### src/rtl/vga_timing_pkg.sv
// Shared VGA timing constants and types, used by the timing generator and
// by the receive-side monitor (vga_sync_rx).
//  - nominal 640x480@60 line/frame geometry and sync pulse widths
//  - sync_state_e: lock FSM states
package vga_timing_pkg;
  localparam int H_TOTAL_DEF     = 800;
  localparam int V_TOTAL_DEF     = 521;
  localparam int H_PULSE_DEF     = 96;
  localparam int V_PULSE_DEF     = 2;
  localparam int LOCK_FRAMES_DEF = 2;

  localparam int POS_W = 10;  // h/v counter width, H_TOTAL must fit
  localparam int ERR_W = 8;   // saturating error counter width

  typedef logic [POS_W-1:0] pos_t;
  typedef logic [ERR_W-1:0] err_cnt_t;

  typedef enum logic [1:0] {SEARCH, ACQUIRE, LOCKED} sync_state_e;
endpackage

### src/rtl/vga_sync_rx_if.sv
// Timing bus between a VGA sync source and the receive-side monitor.
//  master: drives hs/vs, observes recovered position and status
//  slave : consumes hs/vs, produces h_pos, v_pos, line_start, frame_start,
//          sync_err, err_cnt, locked
interface vga_sync_rx_if;
  import vga_timing_pkg::*;
  logic     hs;
  logic     vs;
  pos_t     h_pos;
  pos_t     v_pos;
  logic     line_start;
  logic     frame_start;
  logic     sync_err;
  err_cnt_t err_cnt;
  logic     locked;

  modport master (output hs, vs,
                  input  h_pos, v_pos, line_start, frame_start, sync_err, err_cnt, locked);
  modport slave  (input  hs, vs,
                  output h_pos, v_pos, line_start, frame_start, sync_err, err_cnt, locked);
endinterface

### src/rtl/vga_sync_rx_edge_det.sv
// sync_edge_det: registers one sync input and reports its edges.
//  clk_25, rst_n : clock, async active-low reset
//  d             : raw sync input
//  rise, fall    : combinational pulses, registered value vs previous one
module sync_edge_det (
  input  logic clk_25,
  input  logic rst_n,
  input  logic d,
  output logic rise,
  output logic fall
);
  logic d_q, d_qq;

  always_ff @(posedge clk_25 or negedge rst_n) begin
    if (!rst_n) begin
      d_q  <= 1'b0;
      d_qq <= 1'b0;
    end else begin
      d_q  <= d;
      d_qq <= d_q;
    end
  end

  assign rise =  d_q & ~d_qq;
  assign fall = ~d_q &  d_qq;
endmodule

### src/rtl/vga_sync_rx.sv
// vga_sync_rx: recovers h/v position from active-high hs/vs, checks line
// length, frame length and pulse widths, and reports lock.
//  clk_25 : pixel clock, same domain as the hs/vs source
//  rst_n  : async active-low reset
//  bus    : slave side of vga_sync_rx_if (hs/vs in; position/status out)
module vga_sync_rx
  import vga_timing_pkg::*;
#(
  parameter int H_TOTAL     = H_TOTAL_DEF,
  parameter int V_TOTAL     = V_TOTAL_DEF,
  parameter int H_PULSE     = H_PULSE_DEF,
  parameter int V_PULSE     = V_PULSE_DEF,
  parameter int LOCK_FRAMES = LOCK_FRAMES_DEF
) (
  input  logic          clk_25,
  input  logic          rst_n,
  vga_sync_rx_if.slave  bus
);
  localparam pos_t     H_LAST  = pos_t'(H_TOTAL - 1);
  localparam pos_t     V_LAST  = pos_t'(V_TOTAL - 1);
  localparam pos_t     H_PW    = pos_t'(H_PULSE - 1);
  localparam pos_t     V_PW    = pos_t'(V_PULSE);
  localparam err_cnt_t ERR_MAX = '1;
  localparam logic [7:0] LOCK_N = 8'(LOCK_FRAMES);

  logic hs_rise, hs_fall, vs_rise, vs_fall;

  sync_edge_det u_hs_det (.clk_25(clk_25), .rst_n(rst_n), .d(bus.hs), .rise(hs_rise), .fall(hs_fall));
  sync_edge_det u_vs_det (.clk_25(clk_25), .rst_n(rst_n), .d(bus.vs), .rise(vs_rise), .fall(vs_fall));

  pos_t        h_pos_q, v_pos_q, vs_lines;
  logic        vs_hi, armed, flag_en;
  logic        line_start_q, frame_start_q, sync_err_q, locked_q;
  err_cnt_t    err_cnt_q;
  sync_state_e state, state_nx;
  logic [7:0]  good_cnt, good_nx;

  logic h_end, v_end, vs_lvl, ls_c, realign_c;
  logic err_early, err_miss, err_hw, err_frame, err_vw, err_c;

  // vs_hi lags the registered vs by one clock; rebuild the registered level
  // from it so a vs rise on the same clock as a line start counts that line.
  assign vs_lvl    = vs_rise | (vs_hi & ~vs_fall);

  assign h_end     = (h_pos_q == H_LAST);
  assign v_end     = (v_pos_q == V_LAST);
  assign ls_c      = hs_rise | h_end;             // hs edge or flywheel wrap
  assign realign_c = ls_c & (armed | vs_rise);    // vs+hs together frame here

  assign err_early = hs_rise & ~h_end;
  assign err_miss  = h_end & ~hs_rise;
  assign err_hw    = hs_fall & (h_pos_q != H_PW);
  assign err_frame = realign_c & ~v_end;
  assign err_vw    = vs_fall & (vs_lines != V_PW);
  // Nothing is flagged until the first frame_start since reset.
  assign err_c     = flag_en & (err_early | err_miss | err_hw | err_frame | err_vw);

  always_ff @(posedge clk_25 or negedge rst_n) begin
    if (!rst_n) begin
      h_pos_q       <= '0;
      v_pos_q       <= '0;
      vs_lines      <= '0;
      vs_hi         <= 1'b0;
      armed         <= 1'b0;
      flag_en       <= 1'b0;
      line_start_q  <= 1'b0;
      frame_start_q <= 1'b0;
      sync_err_q    <= 1'b0;
      err_cnt_q     <= '0;
    end else begin
      h_pos_q <= ls_c ? '0 : h_pos_q + pos_t'(1);

      if (realign_c)  v_pos_q <= '0;
      else if (ls_c)  v_pos_q <= v_end ? '0 : v_pos_q + pos_t'(1);

      if (realign_c)    armed <= 1'b0;
      else if (vs_rise) armed <= 1'b1;

      vs_hi <= vs_lvl;
      if (vs_fall)                            vs_lines <= '0;
      else if (vs_lvl && ls_c && vs_lines != '1) vs_lines <= vs_lines + pos_t'(1);

      flag_en       <= flag_en | realign_c;
      line_start_q  <= ls_c;
      frame_start_q <= realign_c;
      sync_err_q    <= err_c;
      if (err_c && err_cnt_q != ERR_MAX) err_cnt_q <= err_cnt_q + err_cnt_t'(1);
    end
  end

  always_ff @(posedge clk_25 or negedge rst_n) begin
    if (!rst_n) begin
      state    <= SEARCH;
      good_cnt <= '0;
      locked_q <= 1'b0;
    end else begin
      state    <= state_nx;
      good_cnt <= good_nx;
      locked_q <= (state_nx == LOCKED);  // drops on the same edge as sync_err
    end
  end

  always_comb begin
    state_nx = state;
    good_nx  = good_cnt;
    case (state)
      SEARCH: if (realign_c && !err_c) begin
        state_nx = ACQUIRE;
        good_nx  = '0;
      end
      ACQUIRE: begin
        if (err_c) state_nx = SEARCH;
        else if (realign_c) begin
          good_nx = good_cnt + 8'd1;
          if (good_cnt + 8'd1 >= LOCK_N) state_nx = LOCKED;
        end
      end
      LOCKED:  if (err_c) state_nx = SEARCH;
      default: state_nx = SEARCH;
    endcase
  end

  assign bus.h_pos       = h_pos_q;
  assign bus.v_pos       = v_pos_q;
  assign bus.line_start  = line_start_q;
  assign bus.frame_start = frame_start_q;
  assign bus.sync_err    = sync_err_q;
  assign bus.err_cnt     = err_cnt_q;
  assign bus.locked      = locked_q;
endmodule

### src/flat_wrapper.sv
// flat-port wrapper written by rule: the top's interface ports become plain ports
module vga_sync_rx_flat import vga_timing_pkg::*;
#(
  parameter int H_TOTAL     = H_TOTAL_DEF,
  parameter int V_TOTAL     = V_TOTAL_DEF,
  parameter int H_PULSE     = H_PULSE_DEF,
  parameter int V_PULSE     = V_PULSE_DEF,
  parameter int LOCK_FRAMES = LOCK_FRAMES_DEF
)
  (clk_25, rst_n, bus_hs, bus_vs, bus_h_pos, bus_v_pos, bus_line_start, bus_frame_start, bus_sync_err, bus_err_cnt, bus_locked);
  vga_sync_rx_if bus_i ();
  input  logic clk_25;
  input  logic rst_n;
  input wire logic [$bits(bus_i.hs)-1:0] bus_hs;
  input wire logic [$bits(bus_i.vs)-1:0] bus_vs;
  output wire logic [$bits(bus_i.h_pos)-1:0] bus_h_pos;
  output wire logic [$bits(bus_i.v_pos)-1:0] bus_v_pos;
  output wire logic [$bits(bus_i.line_start)-1:0] bus_line_start;
  output wire logic [$bits(bus_i.frame_start)-1:0] bus_frame_start;
  output wire logic [$bits(bus_i.sync_err)-1:0] bus_sync_err;
  output wire logic [$bits(bus_i.err_cnt)-1:0] bus_err_cnt;
  output wire logic [$bits(bus_i.locked)-1:0] bus_locked;
  assign bus_i.hs = bus_hs;
  assign bus_i.vs = bus_vs;
  assign bus_h_pos = bus_i.h_pos;
  assign bus_v_pos = bus_i.v_pos;
  assign bus_line_start = bus_i.line_start;
  assign bus_frame_start = bus_i.frame_start;
  assign bus_sync_err = bus_i.sync_err;
  assign bus_err_cnt = bus_i.err_cnt;
  assign bus_locked = bus_i.locked;
  vga_sync_rx #(.H_TOTAL(H_TOTAL), .V_TOTAL(V_TOTAL), .H_PULSE(H_PULSE), .V_PULSE(V_PULSE), .LOCK_FRAMES(LOCK_FRAMES)) u_core (.clk_25(clk_25), .rst_n(rst_n), .bus(bus_i));
endmodule
### config.mk
export PLATFORM = asap7
export DESIGN_NAME = vga_sync_rx_flat
export DESIGN_NICKNAME = d
export VERILOG_FILES = /design/src/rtl/vga_timing_pkg.sv /design/src/rtl/vga_sync_rx_if.sv /design/src/rtl/vga_sync_rx_edge_det.sv /design/src/rtl/vga_sync_rx.sv /design/src/flat_wrapper.sv
export SDC_FILE = /design/constraint.sdc
export NUM_CORES = 1
export LEC_CHECK = 0
export ABC_AREA = 1
export BUFFER_PORTS_ARGS = -buffer_cell BUFx2_ASAP7_75t_R
export CORE_MARGIN = 1
export CORE_UTILIZATION = 65
export CORNER = BC
export CTS_CLUSTER_SIZE = 40
export DETAILED_ROUTE_END_ITERATION = 10
export PLACE_DENSITY = 0.88
export SLEW_MARGIN = 10
export SYNTH_ARGS = -nofsm -noshare
export SYNTH_HDL_FRONTEND = slang
export SYNTH_SLANG_ARGS = --single-unit
export TNS_END_PERCENT = 5
### constraint.sdc
# times in ps, capacitances in fF
create_clock -name clk_25 -period 631 [get_ports clk_25]
set_clock_uncertainty 20 [all_clocks]
set_input_delay 126.2 -clock clk_25 [delete_from_list [all_inputs] [get_ports clk_25]]
set_output_delay 126.2 -clock clk_25 [all_outputs]
set_load 2 [all_outputs]
==> metrics.txt, run 1 <==
Final ANT Viol Nets 0; Die Area ~120 µm²; Startpoint Class register; Syn Inst Count 388; Seq/Total Area, Yosys 0.413; DRT M2 WL 297 µm; Worst EP arrival about 360 ps; die width around 11 µm; CP max FO 19; vias in the first global route 3341; register-to-register path setup slack 281 ps; share of cells above drive strength 1 0.202; number of cell rows 33; Synth area leaders DFFASRHQNx1 41%, OAI21x1 9.4%, NAND2x1 8.9%; relative slew slack 0.277; CTS Root Buffer Type BUFx2; worst-case vdd ir drop roughly 1.9 mV; pwr/cell area 5450 mW/mm²; M3 wire len 458 µm; Leak 29.4 nW; n_diodes 0; Num Clock Sinks 58; GRT Total Usage 0.0899; RSZ-0062 raised after global routing false; final core area utilization 0.758; wire per inst between 1.5 and 2 µm; GR Overflow Total 0; min Tclk post-route around 350 ps; Slew Viols, Final 0; die height 11.0 µm; Distinct cells, synth 28; IO Port Bufs 35; setup TNS 0 ps; multi-input logic area roughly 27 µm²; Top Ports 36; Layout area overhead 14.5%; FILL cells 403; initial detailed-routing violation count 53; Synth Register Bits between 50 and 60; Yosys warning count 1; Worst-Margin Slew 231 ps; first-pass GRT wire length 1.43 mm; # setup viols final 0; cts bufs inserted 9; Synth async-reset ratio 1.00; Tcrit/Tclk final 0.555; Starting Density 0.662; Pre-antenna DRT Iters 4; vias per cell 6.22; max cap viols 0; gpl congestion 0.557; DRC violations left 0; worst skew pair latency 46 ps; CTS tree done; final hold violations 0; Max Freq between 2 and 3 GHz; Critical Path RT 643 ps; largest net degree at the start of global routing 59; Avg Synthesized Cell Area 0.137 µm²; post-CTS setup buffer count 0; post_cts resized 0; clock slew at reported path FFs approximately 24 ps; DR WL M4 approximately 55 µm; outcome complete, no violations; Synth top cells by count 71 x INVx1, 58 x DFFASRHQNx1, 54 x NAND2x1, 43 x OAI21x1, 40 x NOR2x1; Post-DP HPWL about 640 µm; Clock Path Buffers 2; count leader, synth INVx1; final net count 488; Reg area 22.0 µm²; H-tree Lvls 3; worst hold path type reg2reg; via count 3450; Synth Flop Type DFFASRHQNx1; Setup CP Type reg2reg; cell area after synthesis 53.2 µm²; Core ar. ~80 µm²; Yosys top cell by area DFFASRHQNx1; Post-Route WL 838 µm; CP Capture Type register; Hold-fix buffers, CTS 0; Yosys top cell area share 0.413
cells in the final DEF (no fill, tap or decap), types with 2 or more instances in the layout:
cell          n
NAND3x1      17
OAI21x1      43
NOR2x1       40
NAND2x2       3
NOR3x1       11
NAND2x1      54
INVx4         2
OR4x1         2
XOR2x2       15
INVx1        71
AND3x1       18
AND2x2       13
BUFx2        45
INVx2         2
INVx3         2
BUFx8         2
OA21x2        9
DFFASRHQNx1  58
OR3x1         2
AO21x1        6
TIEHIx1      58
AOI21x1       8
NOR2x2        3
final cells by class:
class	instances	area share
clock buffer	13	0.0215
clock inverter	3	0.00407
inverter	74	0.0541
multi-input combinational	248	0.444
sequential	58	0.361
tap	66	0.0316
tie	58	0.0416
timing repair buffer	35	0.0419
worst max-delay path: stages, from the launching register on:
cell and delay (ps):
DFFASRHQNx1 52, NOR2x1 22, NAND2x2 24, OAI21x1 49, NAND2x2 41, NOR2x1 15, OAI21x1 76, OAI21x1 17
NAND2x1 14
sequential cells by signal, indices dropped and copies added, names as in the netlist, 8 cells and up:
name,flops
u_core.bus.h_pos,10
u_core.bus.v_pos,10
u_core.vs_lines,10
u_core.bus.err_cnt,8
u_core.good_cnt,8
path summary, 6_finish.rpt:
check	start	end	cells past startpoint
worst max-delay path	u_core.bus.h_pos[0]	u_core.bus.err_cnt[0]	8
worst min-delay path	u_core.u_hs_det.d_q	u_core.u_hs_det.d_qq	1
worst max register to register	u_core.bus.h_pos[0]	u_core.bus.err_cnt[0]	8
worst min register to register	u_core.u_hs_det.d_q	u_core.u_hs_det.d_qq	1
max in group asynchronous	rst_n	u_core.bus.h_pos[3]	1
min in group asynchronous	rst_n	u_core.good_cnt[3]	1
metrics by stage:
step | hold slack, ps | total power, mW | cell area (µm²) | instances | worst slack (ps)
after detailed placement | 20.2 | 0.234 | 59.4 | 539 | 287
final | 16.9 | 0.332 | 60.9 | 555 | 281
after global routing | 18.5 | 0.344 | 60.9 | 555 | 266
after floorplan | 18.0 | 0.215 | 55.7 | 445 | 371
after global placement | 20.2 | 0.232 | 59.4 | 539 | 293
after CTS | 17.9 | 0.333 | 60.9 | 555 | 281
cell families after synthesis:
family	share of synthesized area
buf+inv	0.0773
other cells	0.000822
xor+xnor	0.0482
fa+ha+maj	0.00247
compound gates	0.143
simple gates	0.315
flops	0.413
layer usage:
| layer | global-route usage | part of all wire |
|---|---|---|
| M2 | 0.187 | 0.35 |
| M3 | 0.196 | 0.55 |
| M4 | 0.0230 | 0.066 |
| M5 | 0.0324 | 0.031 |
| M6 | 0 | 0 |
| M7 | 0 | 0 |
where the power goes:
| group | leakage (nW) | internal [mW] | total, mW | switching [mW] |
|---|---|---|---|---|
| Combinational | 22.2 | 0.0432 | 0.103 | 0.0601 |
| Clock | 1.15 | 0.0484 | 0.102 | 0.0532 |
| Sequential | 6.13 | 0.112 | 0.127 | 0.0158 |
Note: power is estimated with default switching activity, not from simulation.
==> run 2, diff against run 1 <==
--- a/config.mk
+++ b/config.mk
@@ -8,11 +8,11 @@
 export ABC_AREA = 1
 export BUFFER_PORTS_ARGS = -buffer_cell BUFx2_ASAP7_75t_R
 export CORE_MARGIN = 1
-export CORE_UTILIZATION = 65
+export CORE_UTILIZATION = 54
 export CORNER = BC
 export CTS_CLUSTER_SIZE = 40
 export DETAILED_ROUTE_END_ITERATION = 10
-export PLACE_DENSITY = 0.88
+export PLACE_DENSITY = 0.78
 export SLEW_MARGIN = 10
 export SYNTH_ARGS = -nofsm -noshare
 export SYNTH_HDL_FRONTEND = slang
==> constraint.sdc (replaced) <==
# times in ps, capacitances in fF
create_clock -name clk_25 -period 300 [get_ports clk_25]
set_clock_uncertainty 20 [all_clocks]
set_input_delay 60 -clock clk_25 [delete_from_list [all_inputs] [get_ports clk_25]]
set_output_delay 60 -clock clk_25 [all_outputs]
set_load 2 [all_outputs]
==> run 2 against run 1 <==
  * Via count down 1.0%
  * Clock power up 100%
  * Cell count up 2.5%
  * Worst setup slack worse by 260 ps
  * Non-clock buffer count up 8
  * Wire length down 3.2%
  * Sequential share of layout area down 0.46 points
  * Worst hold slack worse by 14 ps
  * Combinational power up 120%
  * Register-to-register slack worse by 260 ps
==> metrics.txt, run 2 (synthesized netlist as in run 1, its figures left out) <==
initial detailed-routing violation count 69; worst skew pair latency 46 ps; FF-to-FF path depth 9; CTS Root Buffer Type BUFx2; via count roughly 3400; post_cts resized 0; max incr delay on CP 53 ps; share of cells above drive strength 1 0.215; Starting Density 0.554; vias per cell ~6; largest net degree at the start of global routing 59; Setup CP Type reg2reg; Design Power ~0.70 mW; pwr/cell area 11300 mW/mm²; final core area utilization 0.643; relative slew slack 0.391; hold wc startpoint bus_vs; max cap viols 0; Top Ports 36; H-tree Lvls 3; Slew Viols, Final 0; worst hold path type in2reg; Post-DP HPWL 617 µm; number of cell rows 36; first-pass GRT wire length 1.41 mm; IO Port Bufs 35; die height around 12 µm; gpl congestion approximately 0.56; Post-Route WL between 800 and 900 µm; GR Overflow Total 0; worst setup path endpoint u_core.bus.err_cnt[3]; r2r endpoint u_core.bus.err_cnt[3]; Num Clock Sinks between 50 and 60; GRT Total Usage 0.0771; register-to-register path setup slack 19 ps; Worst EP arrival roughly 290 ps; Tcrit/Tclk final 0.938; Final ANT Viol Nets 0; Layout area overhead 16.0%; final hold violations 0; CTS tree done; Pre-antenna DRT Iters 2; Crit Reg-Reg Startpoint u_core.bus.h_pos[1]; pre-CTS setup slack 24.1 ps; Core ar. 96.1 µm²; cts bufs inserted 9; RSZ-0062 raised after global routing false; setup TNS 0 ps; vias in the first global route 3273; Die Area 142 µm²; CP Capture Type register; wire per inst 1.43 µm; DRC violations left 0; # setup viols final 0; CP max FO 7; post-CTS setup buffer count 0; setup ws final 18.6 ps; n_diodes 0; most common cell after layout, fill and taps aside INVx1; worst-case vdd ir drop 5.53 mV; clock slew at reported path FFs 26 ps; Startpoint Class register; most frequent cells in the layout 71 x INVx1, 58 x DFFASRHQNx1, 58 x TIEHIx1; min Tclk post-route 281 ps; CP max stage cell DFFASRHQNx1; Leak 29.9 nW; Max Freq 3.55 GHz; Worst Setup SP u_core.bus.h_pos[1]; outcome complete, no violations; crit path cell chain NOR2x1 > NAND2x2 > NOR3x1 > NOR2x2 > NOR2x2 > NAND2x1 > AOI21x1 > NAND2x1 > OAI21x1; Clock Path Buffers 2; final net count 496; WHS 3.28 ps; Critical Path RT 312 ps; Worst-Margin Slew 195 ps; die width 11.9 µm
==> run 2: area by class of cell <==
type | count | area, µm²
tap | 72 | 2.10
timing repair buffer | 43 | 3.22
clock buffer | 11 | 1.06
sequential | 58 | 22.0
clock inverter | 5 | 0.437
multi-input combinational | 248 | 27.1
fill | 518 | 34.3
inverter | 74 | 3.30
tie | 58 | 2.54
==> run 2: worst max-delay path: cells and delay by family (launching register included) <==
family,cells,cell delay [ps]
DFF,1,53
and+or+nand+nor,7,143
AOI/OAI and AO/OA,2,46
==> run 2: metal layers <==
metal / GRT usage / share of wire / wire length [µm]
M5: 0.0261 / 0.028 / 23
M3: 0.159 / 0.52 / 418
M4: 0.0226 / 0.080 / 65
M7: 0 / 0 / 0
M2: 0.169 / 0.37 / 304
M6: 0 / 0 / 0
==> run 2: through the flow <==
| step | area [µm²] | std cells |
|---|---|---|
| final | 61.7 | 569 |
| after global routing | 61.7 | 569 |
| after CTS | 61.7 | 569 |
| after detailed placement | 60.1 | 551 |
| after global placement | 60.1 | 551 |
| after floorplan | 55.7 | 445 |
==> run 2: how the worst min path moves through the flow <==
| stage | end | slack [ps] | cells after the start |
|---|---|---|---|
| after detailed placement | u_core.u_hs_det.d_qq | 21 | 1 |
| final | u_core.u_vs_det.d_q | 3 | 2 |
| after global routing | u_core.u_vs_det.d_q | 0.3 | 2 |
| after CTS | u_core.u_hs_det.d_q | 2 | 2 |
| after global placement | u_core.u_hs_det.d_qq | 20 | 1 |
| after floorplan | u_core.u_hs_det.d_qq | 18 | 1 |
==> run 2: what timing repair did <==
item,CTS,global route
endpoints found under the hold margin,2,0
hold buffers,2,0
endpoints found under the setup margin,0,0
==> run 2: power by group <==
part           internal [mW]  total (mW)  switching [mW]
logic                 0.0937       0.222           0.128
registers              0.235       0.267          0.0329
clock network         0.0880       0.209           0.121
total                  0.416       0.698           0.281
==> run 3, diff against run 2 <==
--- a/config.mk
+++ b/config.mk
@@ -5,10 +5,9 @@
 export SDC_FILE = /design/constraint.sdc
 export NUM_CORES = 1
 export LEC_CHECK = 0
-export ABC_AREA = 1
 export BUFFER_PORTS_ARGS = -buffer_cell BUFx2_ASAP7_75t_R
 export CORE_MARGIN = 1
-export CORE_UTILIZATION = 54
+export CORE_UTILIZATION = 53
 export CORNER = BC
 export CTS_CLUSTER_SIZE = 40
 export DETAILED_ROUTE_END_ITERATION = 10
==> run 3 against run 2 <==
  * Cell count down 17%
  * Critical path depth down 2
  * Clock power up 14%
  * Fmax down 3.1%
  * Register-to-register slack worse by 9 ps
  * Wire length down 8.5%
  * Critical endpoint is now u_core.bus.v_pos[9]
  * Largest power group unchanged
==> metrics.txt, run 3 <==
clock slew at reported path FFs around 22 ps; vias per cell about 6.3; wire per inst 1.57 µm; H-tree Lvls 3; relative slew slack 0.691; Yosys top cell area share 0.509; final hold violations 0; GR Overflow Total 0; Adder-Cell Fraction of Synth Area 0.00304; Placed Instances about 460; worst-case vdd ir drop roughly 4.3 mV; FILL cells around 430; Worst Setup SP u_core.bus.h_pos[4]; cell area after synthesis 43.2 µm²; Distinct cells, synth 31; vias in the first global route 2852; setup TNS 0 ps; most frequent CP cell OR5x1; worst skew pair latency 45 ps; Leak 25.2 nW; Syn Inst Count 294; Synth area leaders DFFASRHQNx1 51%, INVx1 5.2%, AND3x1 3.8%; Final Non-Filler Cells 474; Avg Synthesized Cell Area 0.147 µm²; DRC violations left 0; Crit Reg-Reg Startpoint u_core.bus.h_pos[4]; share of cells above drive strength 1 0.282; Critical Path RT 313 ps; outcome complete, no violations; count leader, synth DFFASRHQNx1; Placed Area 50.5 µm²; CP max stage cell OR5x2; Finished Cell Area 52.5 µm²; Worst EP arrival a little over 300 ps; DRT M2 WL 268 µm; Slew Viols, Final 0; Max Freq between 3 and 4 GHz; Worst-Margin Slew 98.9 ps; Die Area ~120 µm²; n_diodes 0; setup ws final 9.54 ps; M3 wire len 393 µm; first-pass GRT wire length 1.24 mm; Pre-antenna DRT Iters 4; Reg area between 20 and 25 µm²; GRT Total Usage 0.0781; max cap viols 0; die width 11.0 µm; pre-CTS setup slack about 8.8 ps; post-CTS setup buffer count 0; min Tclk post-route between 200 and 300 ps; Yosys top cell by area DFFASRHQNx1; Synth Register Bits 58; pwr/cell area between 10000 and 15000 mW/mm²; worst hold path type in2async; gpl congestion between 0.5 and 0.6; # setup viols final 0; xor/xnor share of the synthesized area 0.0567; combinational family with the most area after synthesis simple AND/OR/NAND/NOR gates; Simple-Gate Fraction of Synth Area 0.237; Top Ports 36; Final ANT Viol Nets 0; Seq/Total Area, Yosys 0.509; Synth top cells by count 58 x DFFASRHQNx1, 51 x INVx1, 19 x AND3x1, 19 x AO21x1, 17 x AND2x2; number of cell rows 33; multi-input logic area 18.3 µm²; RSZ-0062 raised after global routing false; CP Capture Type register; Core ar. 79.9 µm²; Tcrit/Tclk final 0.968; Yosys warning count 1; cts bufs inserted 9; via count 2983; Starting Density 0.541; Setup CP Type reg2reg; post-synthesis compound-gate area fraction 0.127; crit path cell chain OR5x1 > OR5x2 > AO21x1 > OR5x1 > NOR2x1 > XNOR2x2 > AND2x2; Post-DP HPWL approximately 560 µm; IO Port Bufs 35; Synth async-reset ratio 1.00; CTS tree done; Clock Path Buffers 2; initial detailed-routing violation count 54; CTS Root Buffer Type BUFx2; max incr delay on CP 53 ps; CP max FO 10; Startpoint Class register; Num Clock Sinks 58; largest net degree at the start of global routing 32; Layout area overhead 21.4%; Synth Flop Type DFFASRHQNx1; final net count approximately 400; Post-Route WL 742 µm; die height ~11 µm; DR WL M4 about 50 µm; most frequent cells in the layout 58 x DFFASRHQNx1, 58 x TIEHIx1, 51 x INVx1
## run 3: changes by cell type after synthesis, moves of 13 or more
cell and change:
NAND3x1 -16, OR3x1 +13, OAI21x1 -32, XOR2x2 -13, AO21x1 +13, INVx1 -20, NOR2x1 -30, NAND2x1 -38
## run 3: kinds of logic (layout without fill, tap and decap cells)
family	after synthesis	count (layout)
DFF	58	58
AOI/OAI and AO/OA	52	52
other	1	58
adders and majority gates	1	1
and+or+nand+nor	109	109
buffers and inverters	58	115
xor gates and xnor gates	15	15
## run 3: path summary, 6_finish.rpt
path / endpoint / slack [ps] / depth (start not counted)
max: u_core.bus.v_pos[9] / 10 / 7
min: u_core.bus.err_cnt[2] / 4 / 1
max reg2reg: u_core.bus.v_pos[9] / 10 / 7
min reg2reg: u_core.u_hs_det.d_qq / 22 / 1
max in group asynchronous: u_core.vs_lines[4] / 194 / 2
min in group clk_25: u_core.u_hs_det.d_q / 4 / 2
## run 3: through the flow
stage          utilization  power (mW)  hold slack, ps
2_1_floorplan            -       0.463            19.3
3_3_place_gp         0.633       0.527            21.7
3_5_place_dp         0.633       0.531            23.1
4_1_cts              0.657       0.767            3.11
5_1_grt              0.657       0.789            1.01
6_report             0.657       0.763            3.87
## run 3: area by class of cell
type / count / area share
clock buffers: 16 / 0.0342
multi-input cells: 177 / 0.350
inverters: 53 / 0.0447
well taps: 66 / 0.0367
flip-flops and latches: 58 / 0.419
repair buffers: 46 / 0.0675
tie cells: 58 / 0.0483
## run 3: power breakdown
part	total [mW]	switching [mW]	internal (mW)	leakage, nW
Sequential	0.297	0.0418	0.255	6.18
Clock	0.239	0.102	0.137	1.39
Combinational	0.227	0.110	0.117	17.6
Total	0.763	0.254	0.509	25.2
## run 3: critical path, delay by kind of cell (launching register included)
| family | cells | cell delay [ps] |
|---|---|---|
| flip-flops | 1 | 50 |
| AO/OA/AOI/OAI | 1 | 28 |
| XOR/XNOR | 1 | 22 |
| AND/OR/NAND/NOR | 5 | 158 |
## run 3: repair_timing
action,4_1_cts,5_1_grt
gates resized for setup,0,1
hold buffers,2,0
setup endpoints to repair,0,1
endpoints found under the hold margin,2,0
## run 3: metal layers
metal  global-route usage  part of all wire  vias up
M1                      -                 -     1132
M2                  0.162              0.36     1669
M3                  0.163              0.53      142
M4                 0.0200             0.066       40
M5                 0.0372             0.042        0
M6                      0                 0        0
M7                      0                 0        -
